**config.mk**
```make
export PLATFORM = asap7
export DESIGN_NAME = mdp3_book_update_sched
export DESIGN_NICKNAME = d
export VERILOG_FILES = /design/src/rtl/mdp3_book_update_sched.sv
export SDC_FILE = /design/constraint.sdc
export NUM_CORES = 1
export LEC_CHECK = 0
export BUFFER_PORTS_ARGS = -buffer_cell BUFx4_ASAP7_75t_R
export CAP_MARGIN = 10
export CORE_UTILIZATION = 50
export CORNER = TC
export DETAILED_ROUTE_END_ITERATION = 16
export PLACE_DENSITY = 0.82
export SLEW_MARGIN = 20
export SYNTH_ARGS = -nofsm -noshare
export SYNTH_HDL_FRONTEND = slang
export SYNTH_SLANG_ARGS = --single-unit
```
**constraint.sdc**
```tcl
# times in ps, capacitances in fF
create_clock -name clk -period 900 [get_ports clk]
set_clock_uncertainty 5 [all_clocks]
set_input_delay 180 -clock clk [delete_from_list [all_inputs] [get_ports clk]]
set_output_delay 180 -clock clk [all_outputs]
set_load 2 [all_outputs]
```
**src/rtl/mdp3_book_update_sched.sv**
```systemverilog
`default_nettype none
// ============================================================================
// Module  : mdp3_book_update_sched
// Brief   : Queues parsed MDP3 book messages and applies them to a single-port
//           book RAM as read-modify-write, sharing the RAM with host reads.
// Rev     : 1.0
// ============================================================================
module mdp3_book_update_sched #(
    parameter int QDEPTH       = 4,
    parameter int SEC_BITS     = 4,
    parameter int LVL_BITS     = 3,
    parameter int STARVE_LIMIT = 8,
    parameter int ADDR_W       = SEC_BITS + 1 + LVL_BITS
) (
    input  logic                clk,
    input  logic                reset,
    input  logic                msg_valid,
    output logic                msg_ready,
    input  logic [1:0]          msg_action,
    input  logic [1:0]          msg_entry_type,
    input  logic [LVL_BITS-1:0] msg_level,
    input  logic [31:0]         msg_security_id,
    input  logic [63:0]         msg_price,
    input  logic [15:0]         msg_quantity,
    input  logic [7:0]          msg_num_orders,
    output logic [ADDR_W-1:0]   ram_addr,
    output logic                ram_rd_en,
    output logic                ram_wr_en,
    output logic [88:0]         ram_wdata,
    input  logic [88:0]         ram_rdata,
    input  logic                host_req,
    input  logic [ADDR_W-1:0]   host_addr,
    output logic                host_ack,
    output logic [88:0]         host_rdata,
    output logic [31:0]         upd_count,
    output logic [15:0]         err_count
);

    localparam int c_PTR_W = (QDEPTH > 1) ? $clog2(QDEPTH) : 1;
    localparam int c_CNT_W = $clog2(QDEPTH + 1);
    localparam int c_STV_W = $clog2(STARVE_LIMIT + 1);

    localparam logic [2:0] c_IDLE     = 3'd0;
    localparam logic [2:0] c_MSG_RD   = 3'd1;
    localparam logic [2:0] c_MSG_MOD  = 3'd2;
    localparam logic [2:0] c_MSG_WR   = 3'd3;
    localparam logic [2:0] c_HOST_RD  = 3'd4;
    localparam logic [2:0] c_HOST_RSP = 3'd5;

    localparam logic [1:0] c_ACT_NEW    = 2'd0;
    localparam logic [1:0] c_ACT_CHANGE = 2'd1;
    localparam logic [1:0] c_ACT_DELETE = 2'd2;
    localparam logic [1:0] c_ACT_BAD    = 2'd3;

    typedef struct packed {
        logic [1:0]          action;
        logic [1:0]          etype;
        logic [LVL_BITS-1:0] level;
        logic [SEC_BITS-1:0] sec;
        logic [63:0]         price;
        logic [15:0]         qty;
        logic [7:0]          orders;
    } msg_t;

    msg_t                r_q_mem [QDEPTH];
    logic [c_PTR_W-1:0]  r_wr_ptr;
    logic [c_PTR_W-1:0]  r_rd_ptr;
    logic [c_CNT_W-1:0]  r_q_count;
    logic [c_CNT_W-1:0]  w_q_count_next;
    logic                r_msg_ready;
    logic                w_push;
    logic                w_pop;
    msg_t                w_push_msg;
    msg_t                w_head;
    logic [ADDR_W-1:0]   w_head_addr;
    logic                w_unused_sec;

    logic [2:0]          r_state;
    logic [2:0]          w_state_next;
    logic [c_STV_W-1:0]  r_starve_cnt;
    logic                w_host_grant;
    logic                w_err_inc;
    logic                w_upd_inc;
    logic                w_load_cur;
    logic                w_rd_en_next;
    logic                w_wr_en_next;
    logic [ADDR_W-1:0]   w_addr_next;
    logic [88:0]         w_wdata_next;
    logic                w_ack_next;

    logic                r_ram_rd_en;
    logic                r_ram_wr_en;
    logic [ADDR_W-1:0]   r_ram_addr;
    logic [88:0]         r_ram_wdata;
    logic                r_host_ack;
    logic [88:0]         r_host_rdata;
    logic [31:0]         r_upd_count;
    logic [15:0]         r_err_count;

    logic [1:0]          r_cur_action;
    logic [63:0]         r_cur_price;
    logic [15:0]         r_cur_qty;
    logic [7:0]          r_cur_orders;

    assign w_unused_sec = ^msg_security_id[31:SEC_BITS];

    assign w_push     = msg_valid && r_msg_ready;
    assign w_push_msg = '{action: msg_action, etype: msg_entry_type, level: msg_level,
                          sec: msg_security_id[SEC_BITS-1:0], price: msg_price,
                          qty: msg_quantity, orders: msg_num_orders};
    assign w_head      = r_q_mem[r_rd_ptr];
    assign w_head_addr = {w_head.sec, w_head.etype[0], w_head.level};
    assign w_q_count_next = r_q_count + c_CNT_W'(w_push) - c_CNT_W'(w_pop);

    always_ff @(posedge clk) begin
        if (w_push) begin
            r_q_mem[r_wr_ptr] <= w_push_msg;
        end
    end

    always_comb begin
        w_state_next = r_state;
        w_pop        = 1'b0;
        w_host_grant = 1'b0;
        w_err_inc    = 1'b0;
        w_upd_inc    = 1'b0;
        w_load_cur   = 1'b0;
        w_rd_en_next = 1'b0;
        w_wr_en_next = 1'b0;
        w_addr_next  = r_ram_addr;
        w_wdata_next = r_ram_wdata;
        w_ack_next   = 1'b0;
        case (r_state)
            c_IDLE: begin
                if ((r_q_count != '0) &&
                    (!host_req || (r_starve_cnt < c_STV_W'(STARVE_LIMIT)))) begin
                    w_pop = 1'b1;
                    if (w_head.etype[1] || (w_head.action == c_ACT_BAD)) begin
                        w_err_inc = 1'b1;
                    end else if (w_head.action == c_ACT_NEW) begin
                        w_state_next = c_MSG_WR;
                        w_wr_en_next = 1'b1;
                        w_addr_next  = w_head_addr;
                        w_wdata_next = {1'b1, w_head.price, w_head.qty, w_head.orders};
                    end else begin
                        w_state_next = c_MSG_RD;
                        w_rd_en_next = 1'b1;
                        w_addr_next  = w_head_addr;
                        w_load_cur   = 1'b1;
                    end
                // A host_ack cycle still sees the old host_req; skip it to avoid a double grant.
                end else if (host_req && !r_host_ack) begin
                    w_host_grant = 1'b1;
                    w_state_next = c_HOST_RD;
                    w_rd_en_next = 1'b1;
                    w_addr_next  = host_addr;
                end
            end
            c_MSG_RD: begin
                w_state_next = c_MSG_MOD;
            end
            c_MSG_MOD: begin
                if ((r_cur_action == c_ACT_CHANGE) && ram_rdata[88] &&
                    (ram_rdata[87:24] == r_cur_price)) begin
                    w_state_next = c_MSG_WR;
                    w_wr_en_next = 1'b1;
                    w_wdata_next = {1'b1, r_cur_price, r_cur_qty, r_cur_orders};
                end else if ((r_cur_action == c_ACT_DELETE) && ram_rdata[88]) begin
                    w_state_next = c_MSG_WR;
                    w_wr_en_next = 1'b1;
                    w_wdata_next = '0;
                end else begin
                    w_err_inc    = 1'b1;
                    w_state_next = c_IDLE;
                end
            end
            c_MSG_WR: begin
                w_upd_inc    = 1'b1;
                w_state_next = c_IDLE;
            end
            c_HOST_RD: begin
                w_state_next = c_HOST_RSP;
            end
            c_HOST_RSP: begin
                w_ack_next   = 1'b1;
                w_state_next = c_IDLE;
            end
            default: begin
                w_state_next = c_IDLE;
            end
        endcase
    end

    always_ff @(posedge clk) begin
        if (reset) begin
            r_state      <= c_IDLE;
            r_wr_ptr     <= '0;
            r_rd_ptr     <= '0;
            r_q_count    <= '0;
            r_msg_ready  <= 1'b0;
            r_starve_cnt <= '0;
            r_ram_rd_en  <= 1'b0;
            r_ram_wr_en  <= 1'b0;
            r_ram_addr   <= '0;
            r_ram_wdata  <= '0;
            r_host_ack   <= 1'b0;
            r_host_rdata <= '0;
            r_upd_count  <= '0;
            r_err_count  <= '0;
        end else begin
            r_state     <= w_state_next;
            r_q_count   <= w_q_count_next;
            r_msg_ready <= (w_q_count_next != c_CNT_W'(QDEPTH));
            if (w_push) begin
                r_wr_ptr <= r_wr_ptr + c_PTR_W'(1);
            end
            if (w_pop) begin
                r_rd_ptr <= r_rd_ptr + c_PTR_W'(1);
            end
            if (w_host_grant || !host_req) begin
                r_starve_cnt <= '0;
            end else if (w_pop && (r_starve_cnt != c_STV_W'(STARVE_LIMIT))) begin
                r_starve_cnt <= r_starve_cnt + c_STV_W'(1);
            end
            r_ram_rd_en <= w_rd_en_next;
            r_ram_wr_en <= w_wr_en_next;
            r_ram_addr  <= w_addr_next;
            r_ram_wdata <= w_wdata_next;
            r_host_ack  <= w_ack_next;
            if (r_state == c_HOST_RSP) begin
                r_host_rdata <= ram_rdata;
            end
            if (w_upd_inc && (r_upd_count != '1)) begin
                r_upd_count <= r_upd_count + 32'd1;
            end
            if (w_err_inc && (r_err_count != '1)) begin
                r_err_count <= r_err_count + 16'd1;
            end
        end
    end

    always_ff @(posedge clk) begin
        if (w_load_cur) begin
            r_cur_action <= w_head.action;
            r_cur_price  <= w_head.price;
            r_cur_qty    <= w_head.qty;
            r_cur_orders <= w_head.orders;
        end
    end

    assign msg_ready  = r_msg_ready;
    assign ram_rd_en  = r_ram_rd_en;
    // A write already scheduled is dropped in the very cycle reset arrives.
    assign ram_wr_en  = r_ram_wr_en && !reset;
    assign ram_addr   = r_ram_addr;
    assign ram_wdata  = r_ram_wdata;
    assign host_ack   = r_host_ack;
    assign host_rdata = r_host_rdata;
    assign upd_count  = r_upd_count;
    assign err_count  = r_err_count;

endmodule
`default_nettype wire

```
**asap7_excerpts/config.mk**
```make
# Some lines of asap7/config.mk
# A value set with ?= is a default, which the design's own settings replace.
export DONT_USE_CELLS          = *x1p*_ASAP7* *xp*_ASAP7*
export DONT_USE_CELLS          += SDF* ICG*
export IO_PLACER_H             ?= M4
export IO_PLACER_V             ?= M5
export PLACE_DENSITY ?= 0.60
export MIN_ROUTING_LAYER       ?= M2
export MIN_CLK_ROUTING_LAYER   ?= M4
export MAX_ROUTING_LAYER       ?= M7
```
**asap7_excerpts/tech.lef**
```lef
# Some lines of asap7/lef/asap7_tech_1x_201209.lef
LAYER M2
  TYPE ROUTING ;
  DIRECTION HORIZONTAL ;
  WIDTH 0.018 ;
  PITCH 0.045 0.036 ;
END M2
LAYER M3
  TYPE ROUTING ;
  DIRECTION VERTICAL ;
  PITCH 0.036 ;
  WIDTH 0.018 ;
END M3
LAYER M4
  TYPE ROUTING ;
  DIRECTION HORIZONTAL ;
  PITCH 0.048 ;
  WIDTH 0.024 ;
END M4
LAYER M5
  TYPE ROUTING ;
  DIRECTION VERTICAL ;
  PITCH 0.048 ;
  WIDTH 0.024 ;
END M5
LAYER M6
  TYPE ROUTING ;
  DIRECTION HORIZONTAL ;
  PITCH 0.064 ;
  WIDTH 0.032 ;
END M6
LAYER M7
  TYPE ROUTING ;
  DIRECTION VERTICAL ;
  PITCH 0.064 ;
  WIDTH 0.032 ;
  TYPE ROUTING ;
  DIRECTION VERTICAL ;
END M7
# Some lines of asap7/lef/asap7sc7p5t_28_R_1x_220121a.lef
SITE asap7sc7p5t
  CLASS CORE ;
  SIZE 0.054 BY 0.270 ;
END asap7sc7p5t
```
**asap7_excerpts/setRC.tcl**
```tcl
# Some lines of asap7/setRC.tcl
# kohm/um and fF/um, for estimates until the routed wires are extracted.
set_layer_rc -layer M2 -resistance 4.62311E-02 -capacitance 1.84542E-01
set_layer_rc -layer M3 -resistance 3.63251E-02 -capacitance 1.53955E-01
set_layer_rc -layer M4 -resistance 2.03083E-02 -capacitance 1.89434E-01
set_layer_rc -layer M5 -resistance 1.93005E-02 -capacitance 1.71593E-01
set_layer_rc -layer M6 -resistance 1.18619E-02 -capacitance 1.76146E-01
set_layer_rc -layer M7 -resistance 1.25311E-02 -capacitance 1.47030E-01
set_wire_rc -signal -resistance 3.23151E-02 -capacitance 1.73323E-01
set_wire_rc -clock -resistance 5.13971E-02 -capacitance 1.44549E-01
```
**asap7_excerpts/cells.lib**
```liberty
/* Excerpt of the cell library that the flow read, with its values unchanged. Cells: for some kinds
   of gate, the type with the most total area after synthesis (run 1). Some cells of the worst setup
   path after synthesis (run 1) are included. Delay tables are given for some arcs of that path.
   Where several tables fit an arc's edges, the slowest sets its delay; tables that set no delay on
   this path are left out. Units and nominal conditions, the same in each file, are given once.
   Other cells, attributes and tables are omitted. */
/* asap7/lib/NLDM/asap7sc7p5t_AO_RVT_TT_nldm_211120.lib.gz */
library (asap7sc7p5t_AO_RVT_TT_nldm_211120) {
  delay_model : table_lookup;
  capacitive_load_unit (1,ff);
  leakage_power_unit : "1pW";
  time_unit : "1ps";
  voltage_unit : "1V";
  nom_temperature : 25;
  nom_voltage : 0.7;
  operating_conditions (PVT_0P7V_25C) {
    process : 1;
    temperature : 25;
    voltage : 0.7;
  }
  lu_table_template (delay_template_7x7_x1) {
    variable_1 : input_net_transition;
    variable_2 : total_output_net_capacitance;
  }
  cell (AO21x1_ASAP7_75t_R) {
    area : 0.08748;
    leakage_power () {
      value : 121.333;
    }
    pin (Y) {
      direction : output;
      function : "(A1 * A2) + (B)";
    }
    pin (A1) {
      direction : input;
      capacitance : 0.556025;
    }
    pin (A2) {
      direction : input;
      capacitance : 0.57002;
    }
    pin (B) {
      direction : input;
      capacitance : 0.570737;
    }
  }
  cell (AOI22x1_ASAP7_75t_R) {
    area : 0.1458;
    pin (Y) {
      direction : output;
      function : "(!A1 * !B1) + (!A1 * !B2) + (!A2 * !B1) + (!A2 * !B2)";
      timing () {
        related_pin : "A2";
        timing_sense : negative_unate;
        timing_type : combinational;
        when : "(A1 * !B1 * B2)";
        cell_fall (delay_template_7x7_x1) {
          index_1 ("5, 10, 20, 40, 80, 160, 320");
          index_2 ("0.72, 1.44, 2.88, 5.76, 11.52, 23.04, 46.08");
          values ( \
            "8.11126, 10.2466, 14.4667, 22.8146, 39.2744, 71.9376, 137.21", \
            "9.60093, 11.8337, 16.0392, 24.4805, 40.8896, 73.5241, 138.771", \
            "12.1811, 14.8723, 19.2558, 27.586, 44.1581, 76.8461, 142.004", \
            "15.5857, 19.1653, 25.1146, 34.4286, 50.8727, 83.3395, 148.466", \
            "20.0533, 24.929, 32.8088, 45.1569, 64.3421, 96.9676, 162.115", \
            "25.8923, 32.2315, 42.7959, 59.5315, 85.2285, 124.027, 189.475", \
            "33.0142, 41.3382, 55.3937, 77.6322, 112.376, 164.248, 242.894" \
          );
        }
      }
    }
    pin (A1) {
      direction : input;
      capacitance : 1.07125;
    }
    pin (A2) {
      direction : input;
      capacitance : 1.20547;
    }
    pin (B1) {
      direction : input;
      capacitance : 0.977455;
    }
    pin (B2) {
      direction : input;
      capacitance : 1.12135;
    }
  }
}
/* asap7/lib/NLDM/asap7sc7p5t_SEQ_RVT_TT_nldm_220123.lib */
library (asap7sc7p5t_SEQ_RVT_TT_nldm_220123) {
  cell (DFFHQNx1_ASAP7_75t_R) {
    area : 0.2916;
    leakage_power () {
      value : 229.737;
    }
    pin (QN) {
      direction : output;
      function : "IQN";
    }
    pin (CLK) {
      direction : input;
      capacitance : 0.474736;
    }
    pin (D) {
      direction : input;
      capacitance : 0.558822;
    }
    ff (IQN,IQNN) {
      clocked_on : "CLK";
      next_state : "!D";
    }
  }
}
/* asap7/lib/NLDM/asap7sc7p5t_SIMPLE_RVT_TT_nldm_211120.lib.gz */
library (asap7sc7p5t_SIMPLE_RVT_TT_nldm_211120) {
  lu_table_template (delay_template_7x7_x1) {
    variable_1 : input_net_transition;
    variable_2 : total_output_net_capacitance;
  }
  cell (NAND2x1_ASAP7_75t_R) {
    area : 0.08748;
    leakage_power () {
      value : 91.2355;
    }
    pin (Y) {
      direction : output;
      function : "(!A) + (!B)";
    }
    pin (A) {
      direction : input;
      capacitance : 0.990183;
    }
    pin (B) {
      direction : input;
      capacitance : 0.990331;
    }
  }
  cell (NOR2x1_ASAP7_75t_R) {
    area : 0.08748;
    leakage_power () {
      value : 82.0628;
    }
    pin (Y) {
      direction : output;
      function : "(!A * !B)";
    }
    pin (A) {
      direction : input;
      capacitance : 1.00136;
    }
    pin (B) {
      direction : input;
      capacitance : 1.01718;
    }
  }
  cell (OR5x1_ASAP7_75t_R) {
    area : 0.11664;
    pin (Y) {
      direction : output;
      function : "(A) + (B) + (C) + (D) + (E)";
      timing () {
        related_pin : "E";
        timing_sense : positive_unate;
        timing_type : combinational;
        cell_fall (delay_template_7x7_x1) {
          index_1 ("5, 10, 20, 40, 80, 160, 320");
          index_2 ("0.72, 1.44, 2.88, 5.76, 11.52, 23.04, 46.08");
          values ( \
            "45.4282, 49.9858, 57.2298, 69.0952, 89.6148, 127.793, 202.651", \
            "46.5301, 51.051, 58.3369, 70.1981, 90.7104, 128.885, 203.747", \
            "48.4148, 52.9409, 60.2208, 72.0801, 92.6114, 130.787, 205.631", \
            "51.6454, 56.1852, 63.4548, 75.3126, 95.836, 134.026, 208.878", \
            "56.4926, 61.1164, 68.4875, 80.4544, 101.062, 139.182, 214.048", \
            "62.7173, 67.5539, 75.1443, 87.3886, 108.389, 146.953, 221.826", \
            "71.0968, 76.2651, 84.3625, 97.1768, 118.579, 157.382, 232.573" \
          );
        }
      }
    }
    pin (A) {
      direction : input;
      capacitance : 0.516661;
    }
    pin (B) {
      direction : input;
      capacitance : 0.469667;
    }
    pin (C) {
      direction : input;
      capacitance : 0.468006;
    }
    pin (D) {
      direction : input;
      capacitance : 0.468636;
    }
    pin (E) {
      direction : input;
      capacitance : 0.505944;
    }
  }
  cell (XNOR2x1_ASAP7_75t_R) {
    area : 0.17496;
    pin (Y) {
      direction : output;
      function : "(A * B) + (!A * !B)";
      timing () {
        related_pin : "A";
        timing_sense : positive_unate;
        timing_type : combinational;
        when : "B";
        cell_fall (delay_template_7x7_x1) {
          index_1 ("5, 10, 20, 40, 80, 160, 320");
          index_2 ("0.72, 1.44, 2.88, 5.76, 11.52, 23.04, 46.08");
          values ( \
            "17.6996, 19.9394, 24.0637, 32.0966, 48.2442, 80.7502, 145.909", \
            "19.3918, 21.6212, 25.8281, 33.9543, 50.0417, 82.5506, 147.715", \
            "22.6639, 24.9484, 29.152, 37.3107, 53.5036, 86.0182, 151.183", \
            "27.9816, 30.2574, 34.5572, 42.8573, 59.1928, 91.6525, 156.847", \
            "35.312, 37.8061, 42.2731, 50.5731, 66.8038, 99.382, 164.512", \
            "45.2438, 47.9869, 52.6594, 61.1154, 77.5503, 110.139, 175.076", \
            "58.4098, 61.5383, 66.6368, 75.4158, 91.9182, 124.48, 189.388" \
          );
        }
      }
    }
    pin (A) {
      direction : input;
      capacitance : 1.51956;
    }
    pin (B) {
      direction : input;
      capacitance : 1.51635;
    }
  }
}
```
# --- Use of the excerpt's cells after synthesis (run 1) ---
synth_cells_by_type:
  columns: ["cell_type", "count", "area_um2"]
  rows:
  - ["DFFHQNx1", 740, 215.784]
  - ["AO21x1", 683, 59.749]
  - ["NOR2x1", 607, 53.100]
  - ["NAND2x1", 317, 27.731]
  - ["XNOR2x1", 13, 2.274]
  - ["OR5x1", 10, 1.166]
  - ["AOI22x1", 1, 0.146]
  - ["other types (28)", 1342, 114.395]
  - ["all cells", 3713, 474.346]

# --- Slew, load and delay along the worst setup path after synthesis (run 1) ---
# No wires, ideal clock.
synth_launch:
  path_kind: "input to register"
  input_arrival_ps: 180.0
synth_path_arcs:
  columns: ["cell_type", "pins", "edges", "input_transition_ps", "load_fF", "arc_delay_ps", "t_out_ps"]
  rows:
  - ["XNOR2x1", "A to Y", "fall to fall", 0.0, 0.55, 15.5, 195.5]
  - ["OR4x1", "C to Y", "fall to fall", 13.8, 0.51, 36.6, 232.1]
  - ["OR5x1", "E to Y", "fall to fall", 12.5, 0.51, 45.7, 277.7]
  - ["OR5x1", "E to Y", "fall to fall", 14.5, 2.59, 57.7, 335.4]
  - ["NOR2x1", "A to Y", "fall to rise", 29.5, 1.21, 17.4, 352.8]
  - ["AOI22x1", "A2 to Y", "rise to fall", 19.4, 1.08, 13.4, 366.2]
  - ["OR2x2", "B to Y", "fall to fall", 20.7, 1.00, 26.5, 392.7]
  - ["BUFx4f", "A to Y", "fall to fall", 10.0, 6.12, 22.6, 415.3]
  - ["BUFx12f", "A to Y", "fall to fall", 14.9, 11.26, 22.1, 437.4]
  - ["BUFx6f", "A to Y", "fall to fall", 12.1, 11.06, 24.2, 461.6]
  - ["OAI22x1", "B2 to Y", "fall to rise", 17.2, 0.56, 15.4, 476.9]
synth_path_end:
  arrival_time_ps: 476.9
  required_time_ps: 873.5
  setup_slack_ps: 396.6

==> flow_summary_export.csv, run 1 <==
group,metric,value,unit
run_status,outcome,"finished, final reports clean",
finish,multiInputGateArea,219,um^2
yosys,syn_inst,3713,
floorplanning,start_util,50.6,%
detailed_routing,firstDrtPassIters,4,
min_path,whs_path_depth,1,
worst_setup_path,reg2reg_slack,181,ps
yosys,dominantRegCellSynth,"DFFHQNx1",
finish,fillers,4578,
yosys,postSynth.asyncResetShare,0,%
worst_setup_path,rr_worst_depth,9,
sta,timing.final.crit_share,79.9,%
yosys,synth_warnings,1,
sta,setup_viol_count_final,0,
worst_setup_path,cp-end-kind,"flip-flop",
placement,dp_hpwl,7040,um
pwr,powerDensity,8990,nW/um^2
grt,gr-total-overflow,0,
floorplanning,core_area,937,um^2
floorplanning,die-area,1080,um^2
sta,hold_slack,47.1,ps
detailed_routing,final_antenna_net_count,0,
sta,fin_crit,719,ps
placement,gp_congestion,0.569,
detailed_routing,wl_per_cell,2.34,um
clocking,cts.clk_slew.worst_paths,19,ps
finish,layout_commonest_cell,"DFFHQNx1",
yosys,synth.area.top_cells,"DFFHQNx1, AO21x1, NOR2x1",
detailed_routing,m2Wirelength,4000,um
yosys,synth_area_per_cell,0.128,um^2
clocking,postCtsSetupRepairBufs,0,
placement,io_buffers,437,
detailed_routing,wl,10100,um
floorplanning,row_count,113,
worst_setup_path,reg2reg_to,"r_cur_price[18]$_DFFE_PP_",
min_path,hp-start,"ram_wdata[3]$_SDFFE_PP0P_",
sta,finalSetupTns,0,ps
clocking,cts_resized,0,
grt,grt_pass1_vias,27900,
min_path,worstHoldEndpoint,"ram_wdata[3]$_SDFFE_PP0P_",
run,drv_cap,0,
worst_setup_path,required,974,ps
sta,slew_violations,0,
placement,placed_area,512,um^2
clocking,clk_latency,102,ps
grt,track_usage,10.9,%
sta,worst_slew_pin_slew,270,ps
sta,rsz0062_at_grt,"false",
detailed_routing,wl_m4,1070,um
clocking,cts_root_buf,"BUFx8",
detailed_routing,drc,0,
clocking,cts_buffer_depth,3,
sta,fmax,1390,MHz
worst_setup_path,critPathLaunchType,"flip-flop",
finish,synthToLayoutAreaGrowth,12.5,%
finish,final_area,533,um^2
min_path,hp-class,"reg -> reg",
sta,slew_headroom,15.5,%
pwr,p_leak,482,nW
floorplanning,die_h,32.8,um
sta,finalHoldViolCount,0,
worst_setup_path,worstPathArrival,793,ps
floorplanning,die_x,32.8,um
detailed_routing,drtIter0Drc,740,
clocking,cts_tree,"built",
detailed_routing,via_per_inst,7.26,
placement,placed_cells,4217,
yosys,ys_seq_area_share,45.5,%
worst_setup_path,path_class,"reg -> reg",
yosys,synth_cell_type_count,35,
finish,drive_gt1_share,23.9,%
detailed_routing,m3_length,4420,um
clocking,cts_sinks,740,
finish,antenna_cells,0,
yosys,yosys.area.top_type,"DFFHQNx1",
clocking,ctsHoldBuffers,0,
finish,regArea,216,um^2
yosys,synth_seq_cells,740,
finish,fin_cells,4296,
finish,fin_nets,4212,
floorplanning,io-pin-count,466,
detailed_routing,num_vias,31200,
finish,final_cell_mix,"DFFHQNx1, AO21x1, NOR2x1",
grt,grt_max_degree,128,
pwr,peakVddDrop,0.00328,V
clocking,numCtsBuffers,40,
grt,grt_pass1_wl,15100,um
yosys,synth_area,474,um^2
clocking,h-tree-depth,2,
yosys,yosys.area.top_type_share,45.5,%
yosys,synth_nets,3942,
worst_setup_path,path_max_fanout,84,
-- critical path, cell delays in order, from the launching register on --
cell	delay (ps)
DFFHQNx3	122
INVx3	92
OA211x2	78
NOR2x1	25
OAI21x1	23
NOR2x1	35
OAI21x1	74
BUFx10	62
NAND2x1	45
OA21x2	29
-- sequential cells by signal, summed over array words and instances, names as in the netlist, 2 cells and up, named ones only --
signal	flops
upd_count	32
r_state	3
r_rd_ptr	2
r_q_count	3
r_cur_action	2
r_wr_ptr	2
ram_wdata	89
ram_addr	8
host_rdata	89
r_cur_qty	16
r_cur_price	64
r_cur_orders	8
err_count	16
r_starve_cnt	4
r_q_mem	396
-- synth_stat cells, types with 2 or more instances --
cell,n
OA211x2,213
OAI22x1,90
OR5x1,10
INVx1,451
OA21x2,102
OAI21x1,14
XNOR2x2,56
NAND2x1,317
AO221x1,2
AND2x2,16
BUFx12f,4
NOR2x1,607
AND3x1,45
BUFx4f,3
BUFx6f,3
XNOR2x1,13
OR3x1,41
AND4x1,4
OR2x2,11
DFFHQNx1,740
XOR2x2,2
BUFx3,19
OR4x1,22
AO21x1,683
AOI21x1,10
BUFx2,226
-- routing by layer --
metal	track usage (%)	vias to the layer above	part of all wire, %
M1	-	12600	-
M2	26.2	16700	40
M3	20.5	1595	44
M4	3.25	331	11
M5	3.75	2	5.6
M6	0	0	0.030
M7	0	-	0
-- cells by family after synthesis --
family | count (synthesis) | synth area share, %
buffers and inverters | 706 | 8.37
DFF | 740 | 45.5
AOI/OAI and AO/OA | 1119 | 23.6
adders and majority gates | 1 | 0.0430
xor gates and xnor gates | 71 | 2.44
and+or+nand+nor | 1076 | 20.0
-- final cells by class --
| cell class | instances | share of cell area, % |
|---|---|---|
| well taps | 283 | 1.55 |
| flip-flops and latches | 740 | 40.5 |
| repair buffers | 483 | 9.73 |
| inverters | 451 | 3.71 |
| multi-input cells | 2267 | 41.0 |
| clock inverters | 7 | 0.213 |
| clock buffers | 65 | 3.31 |
-- worst max path at each step --
stage                                      end  slack [ps]  cells after the start
finish               r_cur_price[18]$_DFFE_PP_         181                      9
floorplan           ram_wdata[67]$_SDFFE_PP0P_         397                     11
global placement     r_cur_price[18]$_DFFE_PP_         253                      9
detailed placement  ram_wdata[30]$_SDFFE_PP0P_         252                     10
global route         r_cur_price[18]$_DFFE_PP_         165                      9
CTS                  r_cur_price[18]$_DFFE_PP_         248                      9
-- where the power goes --
part / leakage (nW) / total, mW / internal [mW] / switching, mW
Combinational: 287 / 2.02 / 1.07 / 0.945
Sequential: 167 / 2.01 / 1.68 / 0.337
Clock: 28.4 / 0.761 / 0.418 / 0.344
Total: 482 / 4.80 / 3.17 / 1.63
-- through the flow --
stage / utilization (%) / setup WS [ps] / total power [mW]
after floorplan: - / 397 / 3.77
after global placement: 54.6 / 253 / 4.02
after detailed placement: 54.6 / 252 / 4.05
after CTS: 56.6 / 248 / 4.79
after global routing: 56.9 / 165 / 4.95
final: 56.9 / 181 / 4.80
No activity file was read; power rests on OpenSTA's default activity.
==> run 2: changes to the inputs <==
ABC_AREA = 1   (was not set)
clock period = 720 ps   (was 900 ps; I/O delays follow)
==> run 2 against run 1 <==
Compared with the run above: register-to-register slack worse by 6 ps; largest power group unchanged; sequential cell count stayed put; critical path depth is 2 higher; clock power is 20% higher; first-iteration DRC count is 14% lower; non-clock buffer count is 5 higher.
==> flow_summary_export.csv, run 2 <==
group,metric,value,unit
yosys,synth_area,510,um^2
worst_setup_path,cpMaxStageDelayCell,"DFFHQNx3",
finish,drive_gt1_share,21.7,%
clocking,h-tree-depth,2,
pwr,peakVddDrop,0.00476,V
detailed_routing,wl_m4,1210,um
sta,fin_crit,545,ps
yosys,synth_comb_area_leader,"compound AO/OA/AOI/OAI gates",
sta,worst_slew_pin_slew,253,ps
yosys,synth_compound_area_share,27.7,%
yosys,synth_common_cells,"AO21x1, DFFHQNx1, NOR2x1, INVx1, NAND2x1",
sta,slew_violations,0,
worst_setup_path,path_class,"reg -> reg",
detailed_routing,m2Wirelength,4220,um
yosys,dominantRegCellSynth,"DFFHQNx1",
finish,antenna_cells,0,
pwr,p_leak,519,nW
worst_setup_path,required,796,ps
placement,gp_congestion,0.559,
placement,io_buffers,437,
grt,grt_pass1_wl,16900,um
sta,finalSetupTns,0,ps
clocking,cts_tree,"built",
floorplanning,die-area,1150,um^2
placement,placed_area,548,um^2
yosys,synthAdderAreaFrac,0.0400,%
detailed_routing,wl,11000,um
sta,timing.final.crit_share,75.7,%
yosys,synth_xor_area_share,3.64,%
detailed_routing,drc,0,
finish,largest_reg_flops,396,
clocking,cts_resized,0,
floorplanning,start_util,50.2,%
yosys,ys_seq_area_share,42.3,%
yosys,post-synth-top-count-cell,"AO21x1",
clocking,postCtsSetupRepairBufs,0,
sta,finalHoldViolCount,0,
clocking,cts.clk_slew.worst_paths,17,ps
clocking,cts_root_buf,"BUFx8",
detailed_routing,via_per_inst,7.44,
grt,grt_pass1_vias,31000,
detailed_routing,firstDrtPassIters,4,
finish,post-route-util,55.9,%
floorplanning,die_h,34.0,um
floorplanning,io-pin-count,466,
sta,slew_headroom,21.0,%
yosys,synth_warnings,1,
yosys,yosys.area_share.simple,18.6,%
finish,largest_register,"r_q_mem",
clocking,numCtsBuffers,41,
detailed_routing,num_vias,34200,
clocking,ctsHoldBuffers,0,
min_path,hp-class,"reg -> reg",
detailed_routing,m3_length,5110,um
grt,grt_max_degree,192,
sta,fmax,1830,MHz
worst_setup_path,worstPathArrival,621,ps
sta,rsz0062_at_grt,"false",
floorplanning,core_area,1020,um^2
worst_setup_path,cp-end-kind,"flip-flop",
worst_setup_path,cpPeakStageDelay,158,ps
finish,layout_commonest_cell,"AO21x1",
yosys,postSynth.asyncResetShare,0,%
floorplanning,row_count,118,
yosys,synth_area_per_cell,0.127,um^2
detailed_routing,final_antenna_net_count,0,
floorplanning,die_x,34.0,um
clocking,cts_buffer_depth,3,
finish,final_cell_mix,"AO21x1, DFFHQNx1, NOR2x1",
worst_setup_path,critPathLaunchType,"flip-flop",
grt,track_usage,11.3,%
finish,fin_nets,4492,
detailed_routing,wl_per_cell,2.41,um
worst_setup_path,path_max_fanout,96,
yosys,synth_cell_type_count,35,
sta,setup_viol_count_final,0,
detailed_routing,drtIter0Drc,639,
yosys,synth_nets,4243,
yosys,yosys.area.top_type_share,42.3,%
pwr,powerDensity,11000,nW/um^2
finish,synthToLayoutAreaGrowth,11.4,%
grt,gr-total-overflow,0,
yosys,synth_seq_cells,740,
clocking,cts_sinks,740,
run,drv_cap,0,
yosys,syn_inst,4014,
run_status,outcome,"finished, final reports clean",
yosys,synth.area.top_cells,"DFFHQNx1, AO21x1, NOR2x1",
clocking,clk_latency,106,ps
placement,dp_hpwl,7410,um
worst_setup_path,crit_path_cell_trace,"INVx4 > BUFx10 > BUFx24 > BUFx24 > AO21x1 > AO21x1 > NAND2x1 > NAND2x1 > OAI21x1 > OAI21x1 > AOI21x1",
finish,final_area,569,um^2
min_path,hp-start,"ram_wdata[81]$_SDFFE_PP0P_",
yosys,yosys.area.top_type,"DFFHQNx1",
[run 2: changes by cell type in the layout (fill, tap and decap cells not counted), moves of 83 or more]
cell / delta
AO21x1: +207
AOI21x1: +143
INVx1: -83
NOR2x1: -127
OA211x2: -213
OA21x2: +93
OAI21x1: +199
OAI22x1: -86
[run 2: worst max-delay path, delay by kind of cell (launching register included)]
kind,cells,cell delay [ps]
compound gates,5,113
simple gates,2,34
flops,1,158
buf+inv,4,143
[run 2: metal layers]
metal	global-route usage (%)	up-vias	part of all wire, %
M7	0	-	0
M6	0	0	0.018
M5	3.44	6	4.6
M4	3.05	338	11
M3	21.8	1921	46
M2	27.0	18400	38
M1	-	13500	-
[run 2: cells by family (layout without fill, tap and decap cells)]
logic type,after synthesis,in the layout
and+or+nand+nor,1032,1032
adders and majority gates,1,1
buffers and inverters,667,948
xor gates and xnor gates,116,116
AOI/OAI and AO/OA,1458,1458
DFF,740,740
[run 2: cell type report]
| class | count | area (um^2) |
|---|---|---|
| clock buffers | 64 | 16.3 |
| well taps | 296 | 8.63 |
| inverters | 385 | 17.4 |
| repair buffers | 488 | 53.7 |
| flip-flops and latches | 740 | 216 |
| clock inverters | 11 | 1.49 |
| fillers | 4945 | 448 |
| multi-input cells | 2607 | 255 |
[run 2: power by group]
part	internal [mW]	switching (mW)	total, mW	leakage (nW)
clock network	0.479	0.437	0.916	26.5
registers	2.13	0.346	2.48	166
logic	1.35	1.50	2.85	326
total	3.96	2.29	6.25	519
[run 2: path summary, 6_finish.rpt]
check                                    end  slack (ps)  cells past startpoint
hold reg to reg   ram_wdata[81]$_SDFFE_PP0P_          48                      1
hold / removal    ram_wdata[81]$_SDFFE_PP0P_          48                      1
setup reg to reg  ram_wdata[34]$_SDFFE_PP0P_         175                     11
setup / recovery  ram_wdata[34]$_SDFFE_PP0P_         175                     11
[run 2: per-stage QoR]
stage | power (mW) | worst slack, ps | std cells | hold slack, ps
after floorplan | 4.92 | 309 | 4014 | 46.4
after global placement | 5.31 | 140 | 4506 | 47.8
after detailed placement | 5.34 | 136 | 4508 | 48.0
after CTS | 6.23 | 185 | 4583 | 48.0
after global routing | 6.45 | 157 | 4591 | 48.9
final | 6.25 | 175 | 4591 | 47.5
==> run 3: changes to the inputs <==
PLACE_DENSITY = 0.84   (was 0.82)
clock period = 500 ps   (was 720 ps; I/O delays follow)
==> run 3 against run 2 <==
Compared with the run above: first-iteration DRC count rose by 3.4%; count of clock-buffer cells in the layout did not move; cell area barely moved; core utilization barely moved; final cell count rose by 0.35%; sequential power rose by 44%; critical path type unchanged.
==> flow_summary_export.csv, run 3 (synthesized netlist as in run 2, its figures left out) <==
group,metric,value,unit
run_status,outcome,"finished, final reports clean",
floorplanning,io-pin-count,466,
finish,largest_register,"r_q_mem",
clocking,postCtsSetupRepairBufs,0,
finish,final_cell_mix,"AO21x1, DFFHQNx1, NOR2x1",
sta,slew_headroom,12.9,%
placement,dp_hpwl,7570,um
sta,slew_violations,0,
floorplanning,die_h,34.0,um
sta,timing.final.crit_share,89.8,%
floorplanning,core_area,1020,um^2
finish,antenna_cells,0,
placement,placed_area,551,um^2
detailed_routing,num_vias,34300,
clocking,numCtsBuffers,40,
detailed_routing,drc,0,
detailed_routing,via_per_inst,7.45,
pwr,powerDensity,15800,nW/um^2
clocking,cts_buffer_depth,3,
sta,fin_crit,449,ps
worst_setup_path,rr_worst_depth,9,
detailed_routing,wl,10900,um
pwr,peakVddDrop,0.00690,V
finish,fillers,4890,
floorplanning,start_util,50.2,%
detailed_routing,m3_length,5060,um
grt,grt_pass1_wl,16700,um
run,drv_cap,0,
finish,drive_gt1_share,22.0,%
sta,fmax,2230,MHz
sta,rsz0062_at_grt,"false",
clocking,cts_sinks,740,
sta,finalHoldViolCount,0,
floorplanning,die_x,34.0,um
min_path,whs_path_depth,2,
sta,setup_viol_count_final,0,
grt,gr-total-overflow,0,
clocking,cts.clk_slew.worst_paths,22,ps
finish,synthToLayoutAreaGrowth,11.4,%
grt,grt_pass1_vias,31200,
pwr,p_leak,518,nW
clocking,cts_tree,"built",
worst_setup_path,path_max_fanout,110,
worst_setup_path,critPathLaunchType,"flip-flop",
floorplanning,die-area,1150,um^2
clocking,cts_root_buf,"BUFx8",
finish,post-route-util,55.9,%
worst_setup_path,worstPathArrival,523,ps
min_path,hp-class,"in -> reg",
sta,finalSetupTns,0,ps
finish,fin_nets,4509,
placement,gp_congestion,0.563,
sta,worst_slew_pin_slew,279,ps
min_path,hp-start,"msg_price[0]",
worst_setup_path,path_class,"reg -> reg",
clocking,h-tree-depth,2,
detailed_routing,wl_m4,1230,um
finish,layout_commonest_cell,"AO21x1",
detailed_routing,firstDrtPassIters,4,
worst_setup_path,required,574,ps
clocking,ctsHoldBuffers,0,
placement,io_buffers,437,
clocking,cts_resized,0,
clocking,clk_latency,102,ps
grt,track_usage,11.2,%
detailed_routing,drtIter0Drc,661,
worst_setup_path,cp-end-kind,"flip-flop",
floorplanning,row_count,118,
pwr,power,9.00,mW
finish,final_area,569,um^2
detailed_routing,m2Wirelength,4180,um
detailed_routing,final_antenna_net_count,0,
detailed_routing,wl_per_cell,2.37,um
grt,grt_max_degree,111,
finish,largest_reg_flops,396,
## run 3: changes by cell type in the layout (fill, tap and decap cells not counted)
cell,before,now
INVx8,1,3
BUFx24,7,4
INVx3,6,4
BUFx4f,7,12
CKINVDCx9p33,0,1
BUFx6f,20,27
BUFx10,16,12
BUFx3,17,32
CKINVDCx5p33,2,0
BUFx16f,40,38
INVx5,2,1
## run 3: power by group
part / internal, mW / total, mW / switching, mW
clock network: 0.703 / 1.33 / 0.630
logic: 1.94 / 4.10 / 2.16
registers: 3.07 / 3.57 / 0.497
total: 5.71 / 9.00 / 3.29
## run 3: path summary, 6_finish.rpt
| check | to | slack (ps) |
|---|---|---|
| setup / recovery | ram_wdata[49]$_SDFFE_PP0P_ | 51 |
| hold / removal | r_q_mem[1][24]$_DFFE_PP_ | 23 |
| setup reg to reg | ram_wdata[49]$_SDFFE_PP0P_ | 51 |
| hold reg to reg | ram_wdata[52]$_SDFFE_PP0P_ | 47 |
## run 3: routing by layer
layer / vias up / global-route usage [%]
M1: 13600 / -
M2: 18500 / 26.8
M3: 1967 / 21.8
M4: 324 / 3.00
M5: 2 / 2.96
M6: 0 / 0
M7: - / 0
## run 3: critical path: stages (launching register included)
cell and delay, ps:
DFFHQNx3 119, INVx4 24, BUFx6f 43, AO21x1 55, AO21x1 25, NAND2x1 18
NAND2x1 14, OAI21x1 15, OAI21x1 13, AOI21x1 17
## run 3: cell type report
cell class,count,area [um^2],area share [%]
clock buffer,64,16.6,2.92
clock inverter,9,1.30,0.228
inverter,385,17.4,3.05
multi-input combinational,2607,255,44.9
sequential,740,216,37.9
tap,296,8.63,1.52
timing repair buffer,506,53.6,9.43
## run 3: stage by stage
step	hold WS [ps]	std cells	setup slack [ps]
4_1_cts	15.5	4607	64.1
5_1_grt	14.7	4607	30.3
2_1_floorplan	46.4	4014	133
3_3_place_gp	47.8	4532	47.3
3_5_place_dp	48.1	4534	46.4
6_report	23.5	4607	51.2
